===== src/rtl/dip_switch_ctrl.sv =====
// Debounced DIP-switch input peripheral for the device bus.
// Presents polarity-corrected switch state, sticky change flags and an IRQ.
module dip_switch_ctrl #(
    parameter int NUM_BANKS       = 8,
    parameter int BANK_W          = 8,
    parameter int DEBOUNCE_CYCLES = 1000000,
    parameter bit ACTIVE_LOW      = 1'b1
) (
    input  logic                        clk,
    input  logic                        reset,
    input  logic [31:0]                 Addr,
    input  logic                        WE,
    input  logic [31:0]                 WD,
    input  logic [NUM_BANKS*BANK_W-1:0] In,
    output logic [31:0]                 RD,
    output logic                        IRQ
);
    localparam int N         = NUM_BANKS * BANK_W;
    localparam int NUM_WORDS = N / 32;
    localparam int CW        = $clog2(DEBOUNCE_CYCLES) + 1;
    localparam logic [N-1:0]  IDLE    = {N{ACTIVE_LOW}};
    localparam logic [CW-1:0] CNT_MAX = CW'(DEBOUNCE_CYCLES - 1);

    logic [N-1:0]           sync1_q, sync2_q;
    logic [N-1:0]           cand_q, cand_d;
    logic [N-1:0]           stab_q, stab_d;
    logic [N-1:0]           chg_q, chg_d, clr;
    logic [NUM_BANKS*CW-1:0] cnt_q, cnt_d;
    logic                   ien_q, ien_d;
    logic [4:0]             idx;
    logic [N-1:0]           data;
    logic                   unused_addr;

    assign idx         = Addr[6:2];
    assign unused_addr = ^{Addr[31:7], Addr[1:0]};
    assign data        = stab_q ^ IDLE;
    assign IRQ         = ien_q & (|chg_q);

    // Each bank restarts its window whenever the synchronised value moves.
    always_comb begin
        cand_d = cand_q;
        stab_d = stab_q;
        cnt_d  = cnt_q;
        for (int b = 0; b < NUM_BANKS; b++) begin
            if (sync2_q[b*BANK_W +: BANK_W] != cand_q[b*BANK_W +: BANK_W]) begin
                cand_d[b*BANK_W +: BANK_W] = sync2_q[b*BANK_W +: BANK_W];
                cnt_d[b*CW +: CW]          = '0;
            end else if (cnt_q[b*CW +: CW] == CNT_MAX) begin
                stab_d[b*BANK_W +: BANK_W] = cand_q[b*BANK_W +: BANK_W];
            end else begin
                cnt_d[b*CW +: CW] = cnt_q[b*CW +: CW] + CW'(1);
            end
        end
    end

    always_comb begin
        clr   = '0;
        ien_d = ien_q;
        if (WE) begin
            for (int k = 0; k < NUM_WORDS; k++) begin
                if (idx == 5'(4 + k)) clr[32*k +: 32] = WD;
            end
            if (idx == 5'd8) ien_d = WD[0];
        end
        // A new toggle outranks a clear on the same edge.
        chg_d = (chg_q & ~clr) | (stab_d ^ stab_q);
    end

    always_comb begin
        RD = '0;
        for (int k = 0; k < NUM_WORDS; k++) begin
            if (idx == 5'(k))     RD = data[32*k +: 32];
            if (idx == 5'(4 + k)) RD = chg_q[32*k +: 32];
        end
        if (idx == 5'd8) RD = {31'd0, ien_q};
        if (idx == 5'd9) RD = {31'd0, |chg_q};
    end

    always_ff @(posedge clk or posedge reset) begin
        if (reset) begin
            sync1_q <= IDLE;
            sync2_q <= IDLE;
            cand_q  <= IDLE;
            stab_q  <= IDLE;
            cnt_q   <= '0;
            chg_q   <= '0;
            ien_q   <= 1'b0;
        end else begin
            sync1_q <= In;
            sync2_q <= sync1_q;
            cand_q  <= cand_d;
            stab_q  <= stab_d;
            cnt_q   <= cnt_d;
            chg_q   <= chg_d;
            ien_q   <= ien_d;
        end
    end
endmodule

===== config.mk =====
export PLATFORM = ihp-sg13g2
export DESIGN_NAME = dip_switch_ctrl
export DESIGN_NICKNAME = d
export VERILOG_FILES = /design/src/rtl/dip_switch_ctrl.sv
export SDC_FILE = /design/constraint.sdc
export NUM_CORES = 1
export LEC_CHECK = 0
export BUFFER_PORTS_ARGS = -buffer_cell sg13g2_buf_2
export CAP_MARGIN = 10
export CORE_MARGIN = 20
export CORE_UTILIZATION = 64
export CTS_CLUSTER_DIAMETER = 50
export DETAILED_ROUTE_END_ITERATION = 8
export PLACE_DENSITY = 0.94
export SYNTH_ARGS = -nofsm -noshare
export SYNTH_HDL_FRONTEND = slang
export SYNTH_SLANG_ARGS = --single-unit

===== constraint.sdc =====
create_clock -name clk -period 17.6 [get_ports clk]
set_clock_uncertainty 0.1 [all_clocks]
set_input_delay 0.88 -clock clk [delete_from_list [all_inputs] [get_ports clk]]
set_output_delay 0.88 -clock clk [all_outputs]
set_load 0.01 [all_outputs]

## Word level (Yosys, flattened, before mapping)

Index checks and enable logic that the tools add are counted.

| word-level totals | value |
|---|---|
| bits in registers | 489 |
| output and inout port bits | 33 |
| logic and storage cells | 108 |

| cells by class | value |
|---|---|
| $add $sub $neg | 8 |
| eq/ne operators | 29 |
| multiplexer cells | 41 |
| bitwise operators | 6 |
| reduce and logical (&&, ||, !) cells | 3 |

Operators with widths:

| kind | count |
|---|---|
| two-way mux 21 bit | 16 |
| two-way mux 32 bit | 8 |
| adder 21 x 1 -> 21 bit (second input constant) | 8 |
| == test 21 x 20 -> 1 bit (second input constant) | 8 |
| two-way mux 8 bit | 16 |
| inverter 64 bit | 2 |
| AND 64 bit | 1 |
| two-way mux 64 bit | 1 |
| inequality test 8 bit | 8 |
| bitwise OR 64 bit | 1 |
| OR reduction 64 bit | 1 |
| bitwise XOR 64 bit | 1 |
| inequality test 2 bit (second input constant) | 8 |
| == test 5 x 3 -> 1 bit (second input constant) | 2 |
| == test 5 x 4 -> 1 bit (second input constant) | 2 |
| == test 5 x 1 -> 1 bit (second input constant) | 1 |
| logical NOT 5 bit | 1 |
| AND reduction 2 bit | 1 |
| AND 1 bit | 1 |

## Depth between registers and ports, before layout

Gate-level depths: netlist of the first run.

| depth | value |
|---|---|
| word-level depth | 7 |
| gate-level depth with buffers | 11 |

## Least setup slack after synthesis of the first run

Ideal clock, no wire load.

| path | value |
|---|---|
| path type | input-to-output |
| start point | input Addr[3] |
| end point | output RD[10] |
| arrival time | 1559 ps |
| data required time | 16620 ps |
| setup slack | 15061 ps |
| stages | 6 |
| cells stage by stage | nor3_1 inv_1 nor2_1 buf_1 a22oi_1 nand2_1 |

| on the way | value |
|---|---|
| word-level cells in the longest chain between the ends | 7 |
| elaborated cells between the ends (all ways) | 12 |
| those cells by class | eq/ne (5); mux (6); reduce/logical (1) |

RTL lines:

| what | line | source |
|---|---|---|
| start: declaration | 11 | `input logic [31:0] Addr,` |
| logical NOT 5 bit | 72 | `if (idx == 5'(k)) RD = data[32*k +: 32];` |
| two-way mux 32 bit | 72 |  |
| two-way mux 32 bit | 73 | `if (idx == 5'(4 + k)) RD = chg_q[32*k +: 32];` |
| two-way mux 32 bit | 72 |  |
| two-way mux 32 bit | 73 |  |
| two-way mux 32 bit | 75 | `if (idx == 5'd8) RD = {31'd0, ien_q};` |
| two-way mux 32 bit * | 76 | `if (idx == 5'd9) RD = {31'd0, \|chg_q};` |
| end: declaration | 15 | `output logic [31:0] RD,` |

Every way passes the cells marked *; elsewhere a longest branch is shown, timed or not.

## Worst setup path after layout of the first run

| path | value |
|---|---|
| start point | input Addr[3] |
| end point | output RD[17] |

The elaborated chain is that of the path after synthesis.

==> run_results.csv, run 1 <==
group,metric,value,unit
finish,multi_input_area,12590,µm²
finish,final-instance-count-excl-fill,2148,
setup_path,r2r_cells,7,
run_status,violations,"fanout limit",
setup_path,end_kind,"output port",
global_route,grt.overflow.total,0,
worst_hold_path,holdCritPathClass,"flip-flop to flip-flop",
power,power.density,64.42,nW/µm²
setup_path,r2r_end,"stab_q[37]$_DFF_PP1_",
run_status,status,"finished, violations left",
setup_path,crit_path_max_incr_delay,0.30,ns
yosys,synth_cell_types,34,
timing,rsz0062_at_grt,"no",
yosys,yosysMostFrequentCell,"dfrbpq_1",
setup_path,r2r-start,"cnt_q[84]$_DFFE_PP0P_",
floorplanning,initial_core_util,65.53,%
global_route,grt_use_metal4,1.449,%
setup_path,r2r_slack,15.49,ns
yosys,synthCells,1990,
global_route,grt_busiest_layer,"Metal2",
floorplanning,core_area,59800,µm²
clocking,hold_buffers,0,
floorplanning,die_area,82630,µm²
floorplanning,io_pins,164,
setup_path,path_class,"input port to output port",
routing,wl_metal4,5.938,mm
clocking,cts_tree,"built",
setup_path,crit_slowest_cell,"nor2_1",
placed_design,finalWeightedCongestion,0.5209,
floorplanning,die_h,287.5,µm
yosys,ys_ff_latch,489,
yosys,synth_area_leaders,"dfrbpq_1 61%, xor2_1 5.0%, xnor2_1 4.0%",
setup_path,crit_fanout,8,
placed_design,dp_slack,14.07,ns
clocking,cts.sinks,489,
timing,layout_setup_ws,14.01,ns
yosys,yosysSeqAreaShare,61.13,%
global_route,grt_max_degree,17,
timing,drv_fanout,1,
yosys,syn_nets,2121,
routing,drc,0,
setup_path,crit_top_cell,"buf_1",
yosys,synthTopCellsByCount,"489 x dfrbpq_1, 183 x buf_1, 176 x nor2_1",
floorplanning,die_x,287.5,µm
yosys,ys.flop_type,"dfrbpq_1",
clocking,clk_pin_slew,0.02,ns
routing,viasPerCell,7.236,
global_route,metal3_usage,15.77,%
setup_path,cp.arrival,2.61,ns
timing,maxSlewViolCount,0,
timing,fin_crit,3.594,ns
floorplanning,taps,0,
routing,wl,75.02,mm
power,max-vdd-ir-drop,1.162,mV
routing,wl_metal3,28.83,mm
global_route,grt_first_pass_wirelength,115.2,mm
routing,final_antenna_net_count,0,
clocking,ctsLongestPathBuffers,3,
yosys,yosysTopAreaCell,"dfrbpq_1",
routing,metal2_length,40.19,mm
clocking,cts_buffers,84,
clocking,cts_max_level,4,
placed_design,hpwl,49.43,mm
yosys,synth.top_cell.area_share,61.13,%
timing,worst_slew_pin_slew,0.7026,ns
finish,drive_above_1_share,12.06,%
flow_run,cap_violations,0,
yosys,ys_warn_count,1,
finish,antenna_cells,0,
finish,register_area,23960,µm²
setup_path,crit_path_start,"Addr[3]",
setup_path,cp-start-kind,"input port",
timing,hold_viol_final,0,
setup_path,endpoint,"RD[17]",
setup_path,required,16.62,ns
timing,max_slew_margin,71.98,%
floorplanning,placementRows,64,
yosys,synth_area,39190,µm²
routing,avgRoutedWirePerCell,34.93,µm
global_route,grt_pass1_vias,15411,
clocking,cts_resized,0,
global_route,grt_use_metal2,32.09,%
finish,areaGrowthSynthToFinish,12.21,%
yosys,avgSynthCellArea,19.69,µm²
placed_design,io_buffers,136,
placed_design,dp_cells,2031,
routing,vias,15542,
clocking,cts_setup_buffers,0,
clocking,cts_root_buf,"buf_8",
global_route,gr-usage-all-layers,11.86,%
routing,drtIter0Drc,1136,
global_route,antenna_found_initial,0,
timing,fmax,278.3,MHz
routing,first_pass_iters,5,
finish,fillers,2098,
timing,tns,0,ns
timing,setup_viol,0,
timing,min_period_over_period,20.42,%
finish,finish.net_count,2248,
setup_path,path_cells,"buf_2 -> nor3_1 -> inv_1 -> nor2_1 -> buf_1 -> buf_1 -> buf_1 -> a22oi_1 -> nand2_1 -> buf_2",
clocking,clock_latency,0.41,ns
power,p_leak,1.386,µW
area by class of cell:
cell class | count | area share (%)
Multi-Input combinational cell | 1165 | 28.63
Inverter | 97 | 1.201
Clock inverter | 15 | 0.2434
Timing Repair Buffer | 280 | 5.182
Sequential cell | 489 | 54.47
Clock buffer | 102 | 10.27
state kept, by name (all words and copies together) (netlist names):
register / flops
stab_q: 64
cand_q: 64
ien_q: 1
sync2_q: 64
sync1_q: 64
cnt_q: 168
chg_q: 64
power by group:
group,switching [µW],internal [µW]
sequential,28.4,1540
combinational,43.7,25.8
clock,371,824
worst max-delay path: cells and delay by family:
family,cells,cell delay [ns]
compound gates,1,0.16
buf+inv,6,0.98
simple gates,3,0.58
worst min-delay path by stage:
stage | from | endpoint | cells past startpoint
after global routing | sync1_q[12]$_DFF_PP1_ | sync2_q[12]$_DFF_PP1_ | 0
after global placement | sync1_q[50]$_DFF_PP1_ | sync2_q[50]$_DFF_PP1_ | 0
after detailed placement | sync1_q[10]$_DFF_PP1_ | sync2_q[10]$_DFF_PP1_ | 0
after CTS | sync1_q[12]$_DFF_PP1_ | sync2_q[12]$_DFF_PP1_ | 0
final | sync1_q[47]$_DFF_PP1_ | sync2_q[47]$_DFF_PP1_ | 0
after floorplan | sync1_q[0]$_DFF_PP1_ | sync2_q[0]$_DFF_PP1_ | 0
placed cells by master, fill, tap and decap left out, types with 3 or more instances in the layout:
cell type | Yosys | layout
a21o_1 | 3 | 3
nor3_1 | 42 | 42
inv_2 | 0 | 5
or4_1 | 5 | 5
mux2_1 | 69 | 69
nor2b_1 | 15 | 15
buf_2 | 28 | 136
buf_8 | 11 | 5
xor2_1 | 136 | 136
nand3b_1 | 4 | 4
or2_1 | 14 | 14
or3_1 | 9 | 9
a22oi_1 | 63 | 63
nor4_2 | 4 | 4
a21oi_1 | 44 | 44
nor3_2 | 7 | 7
nor4_1 | 48 | 48
nor2_1 | 176 | 176
xnor2_1 | 109 | 109
and3_1 | 13 | 13
buf_1 | 183 | 144
and2_1 | 12 | 12
nand3_1 | 44 | 44
dfrbpq_1 | 489 | 489
inv_4 | 0 | 3
and4_1 | 12 | 12
nand2b_1 | 7 | 7
buf_16 | 1 | 97
nand2_1 | 132 | 132
nand4_1 | 58 | 58
inv_1 | 97 | 104
o21ai_1 | 136 | 136
logic make-up after synthesis:
logic type	after synthesis	share of synthesized area (%)
xor+xnor	245	9.075
flops	489	61.13
mux	69	3.195
buf+inv	336	6.755
compound gates	247	6.045
simple gates	604	13.80
routing by layer:
layer | up-vias | part of all wire, %
Metal3 | 840 | 38
Metal5 | - | 0.084
Metal4 | 18 | 7.9
Metal2 | 7429 | 54
Metal1 | 7255 | -
per-stage QoR:
| stage | power, µW | cell area, µm² | hold slack [ns] | util [%] |
|---|---|---|---|---|
| floorplan | 1650 | 39190 | 0.08358 | - |
| global placement | 1635 | 39350 | 0.08425 | 65.80 |
| detailed placement | 1641 | 39350 | 0.08422 | 65.80 |
| CTS | 2828 | 43980 | 0.08676 | 73.53 |
| global route | 2880 | 43980 | 0.08613 | 73.53 |
| finish | 2833 | 43980 | 0.08853 | 73.53 |
Note: power is estimated with default switching activity, not from simulation.
==> run 2: changes to the inputs <==
--- a/config.mk
+++ b/config.mk
@@ -5,13 +5,14 @@
 export SDC_FILE = /design/constraint.sdc
 export NUM_CORES = 1
 export LEC_CHECK = 0
+export ABC_AREA = 1
 export BUFFER_PORTS_ARGS = -buffer_cell sg13g2_buf_2
 export CAP_MARGIN = 10
 export CORE_MARGIN = 20
-export CORE_UTILIZATION = 64
+export CORE_UTILIZATION = 53
 export CTS_CLUSTER_DIAMETER = 50
 export DETAILED_ROUTE_END_ITERATION = 8
-export PLACE_DENSITY = 0.94
+export PLACE_DENSITY = 0.84
 export SYNTH_ARGS = -nofsm -noshare
 export SYNTH_HDL_FRONTEND = slang
 export SYNTH_SLANG_ARGS = --single-unit
==> constraint.sdc (replaced) <==
create_clock -name clk -period 2.9 [get_ports clk]
set_clock_uncertainty 0.1 [all_clocks]
set_input_delay 0.145 -clock clk [delete_from_list [all_inputs] [get_ports clk]]
set_output_delay 0.145 -clock clk [all_outputs]
set_load 0.01 [all_outputs]
==> run 2 against run 1 <==
Compared with the run above:
- the run still ends with fanout limit unresolved
- hold slack got worse by 0.042 ns
- cell area is 4.1% higher
- sequential power increased to 6.1 times the previous value
- utilization shrank 9.2 points
- first-iteration DRC count up 10%
- register-to-register slack got worse by 15 ns
- largest power group unchanged
==> run_results.csv, run 2 <==
group,metric,value,unit
run_status,status,"finished, violations left",
run_status,violations,"fanout limit",
timing,worst_slew_pin_slew,0.7209,ns
finish,drive_above_1_share,12.42,%
routing,wl,72.53,mm
floorplanning,die_h,309.3,µm
timing,fin_crit,2.212,ns
global_route,grt_pass1_vias,16055,
timing,maxSlewViolCount,0,
yosys,syn_nets,2224,
finish,fin_util,64.37,%
flow_run,cap_violations,0,
global_route,grt_max_degree,17,
finish,final_cell_mix,"489 x dfrbpq_1, 257 x inv_1, 195 x nand2_1",
setup_path,path_cells,"nand2_2 -> nor3_2 -> nand4_1 -> nor3_2 -> nand3_1 -> nor3_2 -> nand3_1 -> nor2_2 -> nand2_2 -> nor2_2 -> nor2_1 -> nand2_1 -> nand2_1",
yosys,avgSynthCellArea,18.36,µm²
global_route,grt.overflow.total,0,
floorplanning,taps,0,
finish,finish.net_count,2523,
finish,largest_register_ff_count,168,
setup_path,crit_path_max_incr_delay,0.27,ns
floorplanning,core_area,71120,µm²
yosys,yosysMostFrequentCell,"dfrbpq_1",
setup_path,r2r_cells,13,
setup_path,crit_top_cell,"nor3_2",
clocking,cts.sinks,489,
finish,final_common_cell,"dfrbpq_1",
setup_path,end_kind,"flip-flop",
finish,antenna_cells,0,
yosys,ys_ff_latch,489,
clocking,clock_latency,0.41,ns
routing,viasPerCell,6.671,
floorplanning,placementRows,70,
timing,layout_setup_ws,0.6879,ns
global_route,gr-usage-all-layers,9.825,%
clocking,cts_tree,"built",
setup_path,cp.arrival,2.39,ns
placed_design,finalWeightedCongestion,0.5306,
clocking,clk_pin_slew,0.02,ns
setup_path,crit_fanout,5,
floorplanning,io_pins,164,
clocking,cts_setup_buffers,0,
finish,largest-register,"cnt_q",
clocking,cts_resized,0,
yosys,ys_warn_count,1,
routing,first_pass_iters,5,
setup_path,crit_slowest_cell,"nand3_1",
global_route,antenna_found_initial,0,
clocking,cts_max_level,4,
timing,hold_viol_final,0,
routing,avgRoutedWirePerCell,29.93,µm
yosys,synth.top_cell.area_share,62.35,%
yosys,yosysSeqAreaShare,62.35,%
power,max-vdd-ir-drop,7.031,mV
routing,drc,0,
timing,min_period_over_period,76.28,%
setup_path,path_class,"flip-flop to flip-flop",
yosys,synth_area_leaders,"dfrbpq_1 62%, o21ai_1 4.0%, nand2_1 3.7%",
global_route,grt_first_pass_wirelength,112.5,mm
finish,design_area,45780,µm²
timing,max_slew_margin,71.25,%
yosys,synth_cell_types,31,
clocking,ctsLongestPathBuffers,3,
routing,vias,16164,
placed_design,dp_slack,0.7922,ns
timing,fmax,452.1,MHz
yosys,ys.flop_type,"dfrbpq_1",
timing,rsz0062_at_grt,"no",
floorplanning,die_x,309.3,µm
clocking,hold_buffers,98,
setup_path,required,3.08,ns
timing,tns,0,ns
power,power.density,379.0,nW/µm²
placed_design,place_area,39470,µm²
yosys,synth_area,38420,µm²
worst_hold_path,holdCritPathClass,"input port to flip-flop",
yosys,synthCells,2093,
yosys,yosysTopAreaCell,"dfrbpq_1",
clocking,cts_buffers,85,
worst_hold_path,min_path_cells,4,
floorplanning,initial_core_util,54.02,%
timing,setup_viol,0,
finish,areaGrowthSynthToFinish,19.15,%
yosys,synthTopCellsByCount,"489 x dfrbpq_1, 250 x inv_1, 195 x nand2_1",
routing,final_antenna_net_count,0,
routing,drtIter0Drc,1253,
placed_design,hpwl,50.10,mm
clocking,cts_root_buf,"buf_8",
timing,drv_fanout,1,
setup_path,cp-start-kind,"flip-flop",
power,p_leak,1.982,µW
placed_design,io_buffers,136,
floorplanning,die_area,95640,µm²
## run 2: cell count changes in the layout (fill, tap and decap cells not counted), moves of 16 or more
cell           before  now
inv_1             104  257
dlygate4sd3_1       0   98
xor2_1            136   65
nand2_1           132  195
nor3_1             42  100
xnor2_1           109   53
nor2_1            176  134
a21oi_1            44   80
o21ai_1           136  170
nand4_1            58   33
mux2_1             69   49
nand3_1            44   62
nor4_1             48   64
## run 2: logic make-up (layout without fill, tap and decap cells)
kind of cell / after synthesis / after routing / share of synthesized area [%]
xor+xnor: 118 / 118 / 4.458
buf+inv: 414 / 744 / 6.753
simple gates: 703 / 703 / 16.22
compound gates: 320 / 320 / 7.903
mux: 49 / 49 / 2.314
flops: 489 / 489 / 62.35
## run 2: cell type report
type / instances / area [µm²]
repair buffers: 376 / 3874
flip-flops and latches: 489 / 23960
multi-input cells: 1190 / 11870
clock buffers: 105 / 4632
clock inverters: 13 / 79.83
inverters: 250 / 1366
fillers: 3031 / 25340
## run 2: layer usage
| layer | vias up | wire length, µm | part of all wire (%) | GRT usage (%) |
|---|---|---|---|---|
| Metal2 | 7537 | 38490 | 53 | 25.60 |
| Metal3 | 672 | 28880 | 40 | 14.02 |
| Metal5 | - | 96 | 0.13 | 0 |
| Metal1 | 7936 | - | - | - |
| Metal4 | 19 | 5060 | 7.0 | 0.9525 |
## run 2: path summary, 6_finish.rpt
| path | start | to | slack, ns |
|---|---|---|---|
| max | cnt_q[21]$_DFFE_PP0P_ | cnt_q[39]$_DFFE_PP0P_ | 0.69 |
| min | WE | chg_q[39]$_DFF_PP0_ | 0.05 |
| max reg2reg | cnt_q[21]$_DFFE_PP0P_ | cnt_q[39]$_DFFE_PP0P_ | 0.69 |
| min reg2reg | sync1_q[30]$_DFF_PP1_ | sync2_q[30]$_DFF_PP1_ | 0.09 |
| max in group asynchronous | reset | cnt_q[71]$_DFFE_PP0P_ | 1.47 |
| min in group asynchronous | reset | cand_q[47]$_DFFE_PP1P_ | 0.40 |
## run 2: power by group
group          switching [µW]  internal (µW)  total (µW)
clock                    2220           5110        7330
sequential                171           9350        9520
combinational             265            232         497
## run 2: stage by stage
stage | total power [µW] | std cells | hold WS [ns]
4_1_cts | 17340 | 2423 | 0.01668
5_1_grt | 17680 | 2423 | 0.02119
2_1_floorplan | 9830 | 2093 | 0.08358
6_report | 17350 | 2423 | 0.04613
3_3_place_gp | 9947 | 2207 | 0.08376
3_5_place_dp | 9971 | 2207 | 0.08422
## run 2: worst max-delay path: cells and delay by family, from the launching register on
| family | cells | cell delay [ns] |
|---|---|---|
| flops | 1 | 0.22 |
| simple gates | 13 | 1.75 |
==> run 3: changes to the inputs <==
==> constraint.sdc (replaced) <==
create_clock -name clk -period 1.9 [get_ports clk]
set_clock_uncertainty 0.1 [all_clocks]
set_input_delay 0.095 -clock clk [delete_from_list [all_inputs] [get_ports clk]]
set_output_delay 0.095 -clock clk [all_outputs]
set_load 0.01 [all_outputs]
==> run 3 against run 2 <==
Compared with the run above:
- the flow finishes with violations (fanout limit, setup timing)
- first-iteration DRC count grew 16%
- critical path depth grew 1
- clock-buffer cell count grew 2
- die area is the same
- cell area grew 3.7%
- sequential power increased by 53%
- power increased by 54%
- largest power group unchanged
==> run_results.csv, run 3 (synthesis gave the netlist of run 2 again) <==
group,metric,value,unit
run_status,status,"finished, violations left",
run_status,violations,"fanout limit, setup timing",
clocking,cts.sinks,489,
setup_path,cp.arrival,2.14,ns
floorplanning,core_area,71120,µm²
timing,fmax,510.5,MHz
floorplanning,die_area,95640,µm²
placed_design,io_buffers,136,
timing,worst_slew_pin_slew,0.4994,ns
finish,design_area,47480,µm²
timing,min_period_over_period,103.1,%
clocking,cts_buffers,86,
floorplanning,initial_core_util,54.02,%
finish,largest_register_ff_count,168,
flow_run,cap_violations,0,
worst_hold_path,holdCritPathClass,"input port to flip-flop",
routing,viasPerCell,6.819,
power,fin_total_pwr,26760,µW
routing,drtIter0Drc,1451,
routing,wl,80.70,mm
timing,setup_viol,9,
floorplanning,io_pins,164,
finish,finish.net_count,2691,
power,max-vdd-ir-drop,11.52,mV
floorplanning,die_x,309.3,µm
finish,fin_util,66.76,%
routing,vias,17669,
placed_design,hpwl,50.90,mm
setup_path,r2r-start,"cnt_q[66]$_DFFE_PP0P_",
floorplanning,placementRows,70,
timing,layout_setup_ws,-0.05895,ns
setup_path,end_kind,"flip-flop",
placed_design,place_area,40010,µm²
finish,drive_above_1_share,15.63,%
finish,final_common_cell,"dfrbpq_1",
finish,areaGrowthSynthToFinish,23.58,%
global_route,gr-usage-all-layers,10.26,%
power,p_leak,1.931,µW
timing,fin_crit,1.959,ns
setup_path,required,2.08,ns
power,power.density,563.5,nW/µm²
global_route,antenna_found_initial,0,
clocking,cts_root_buf,"buf_8",
power,p_comb_share,3.0,%
timing,max_slew_margin,80.08,%
clocking,ctsLongestPathBuffers,3,
global_route,grt.overflow.total,0,
timing,rsz0062_at_grt,"yes",
placed_design,finalWeightedCongestion,0.5295,
setup_path,crit_path_start,"cnt_q[66]$_DFFE_PP0P_",
routing,first_pass_iters,5,
power,swShare,15.51,%
global_route,grt_max_degree,17,
finish,antenna_cells,0,
timing,hold_viol_final,0,
global_route,grt_first_pass_wirelength,117.2,mm
power,p_seq_share,54.4,%
floorplanning,die_h,309.3,µm
setup_path,crit_fanout,5,
routing,drc,0,
timing,drv_fanout,1,
finish,final_cell_mix,"467 x dfrbpq_1, 284 x buf_1, 251 x inv_1",
routing,final_antenna_net_count,0,
clocking,cts_max_level,4,
clocking,clock_latency,0.41,ns
timing,maxSlewViolCount,0,
global_route,grt_pass1_vias,16716,
floorplanning,taps,0,
finish,largest-register,"cnt_q",
power,internal-power,22610,µW
routing,avgRoutedWirePerCell,31.15,µm
clocking,cts_tree,"built",
power,pwr-share-clk,42.6,%
placed_design,dp_slack,0.02267,ns
worst_hold_path,min_from,"In[15]",
setup_path,cp-start-kind,"flip-flop",
power,p_switching,4149,µW
clocking,clk_pin_slew,0.02,ns
setup_path,path_class,"flip-flop to flip-flop",
## run 3: metal layers
metal   wire length, µm  track usage (%)  part of all wire [%]
Metal2            40510            26.63                    50
Metal3            31580            14.48                    39
Metal4             8425            1.248                    10
Metal5              184          0.04333                  0.23
## run 3: power groups by stage
| stage | clock, µW | combinational (µW) | sequential (µW) |
|---|---|---|---|
| finish | 11400 | 799 | 14600 |
| global placement | 0 | 599 | 14600 |
| global route | 11800 | 870 | 14600 |
| floorplan | 0 | 413 | 14500 |
| detailed placement | 0 | 623 | 14600 |
| CTS | 11400 | 770 | 14500 |
## run 3: metrics by stage
step,setup TNS (ns),std cells,hold WS [ns]
3_3_place_gp,0,2271,0.08383
6_report,-0.2911,2591,0.05611
4_1_cts,0,2500,0.01091
2_1_floorplan,0,2093,0.04584
5_1_grt,-2.831,2591,-0.03838
3_5_place_dp,0,2271,0.08422
## run 3: what timing repair did
action	4_1_cts	5_1_grt
gates resized for setup	6	75
hold buffers	99	0
pin swaps	14	65
setup endpoints to repair	12	64
hold endpoints to repair	136	0
setup buffers	11	96
## run 3: worst max-delay path, cell delays in order (launching register included)
cell,delay (ns)
dfrbpq_2,0.20
nand3_1,0.16
nor3_2,0.17
nand2_2,0.11
nor3_2,0.13
nand2_2,0.08
nor2b_2,0.10
nand2_2,0.08
nor3_2,0.11
nand3_1,0.15
nor3_2,0.20
nand2_2,0.10
buf_1,0.08
nand2_1,0.04
a21oi_1,0.03
## run 3: cell type report
| class | count | area (µm²) |
|---|---|---|
| clock buffers | 107 | 4723 |
| clock inverters | 12 | 79.83 |
| fillers | 2791 | 23640 |
| inverters | 250 | 1381 |
| multi-input cells | 1190 | 12130 |
| flip-flops and latches | 489 | 24000 |
| repair buffers | 543 | 5180 |
## run 3: worst paths after layout
kind / endpoint / slack, ns / cells after the start
setup / recovery: cnt_q[82]$_DFFE_PP0P_ / -0.06 / 14
hold / removal: sync1_q[15]$_DFF_PP1_ / 0.06 / 3
setup reg to reg: cnt_q[82]$_DFFE_PP0P_ / -0.06 / 14
hold reg to reg: sync2_q[15]$_DFF_PP1_ / 0.09 / 0
max in group asynchronous: cnt_q[7]$_DFFE_PP0P_ / 0.71 / 7
min in group asynchronous: sync1_q[38]$_DFF_PP1_ / 0.33 / 4
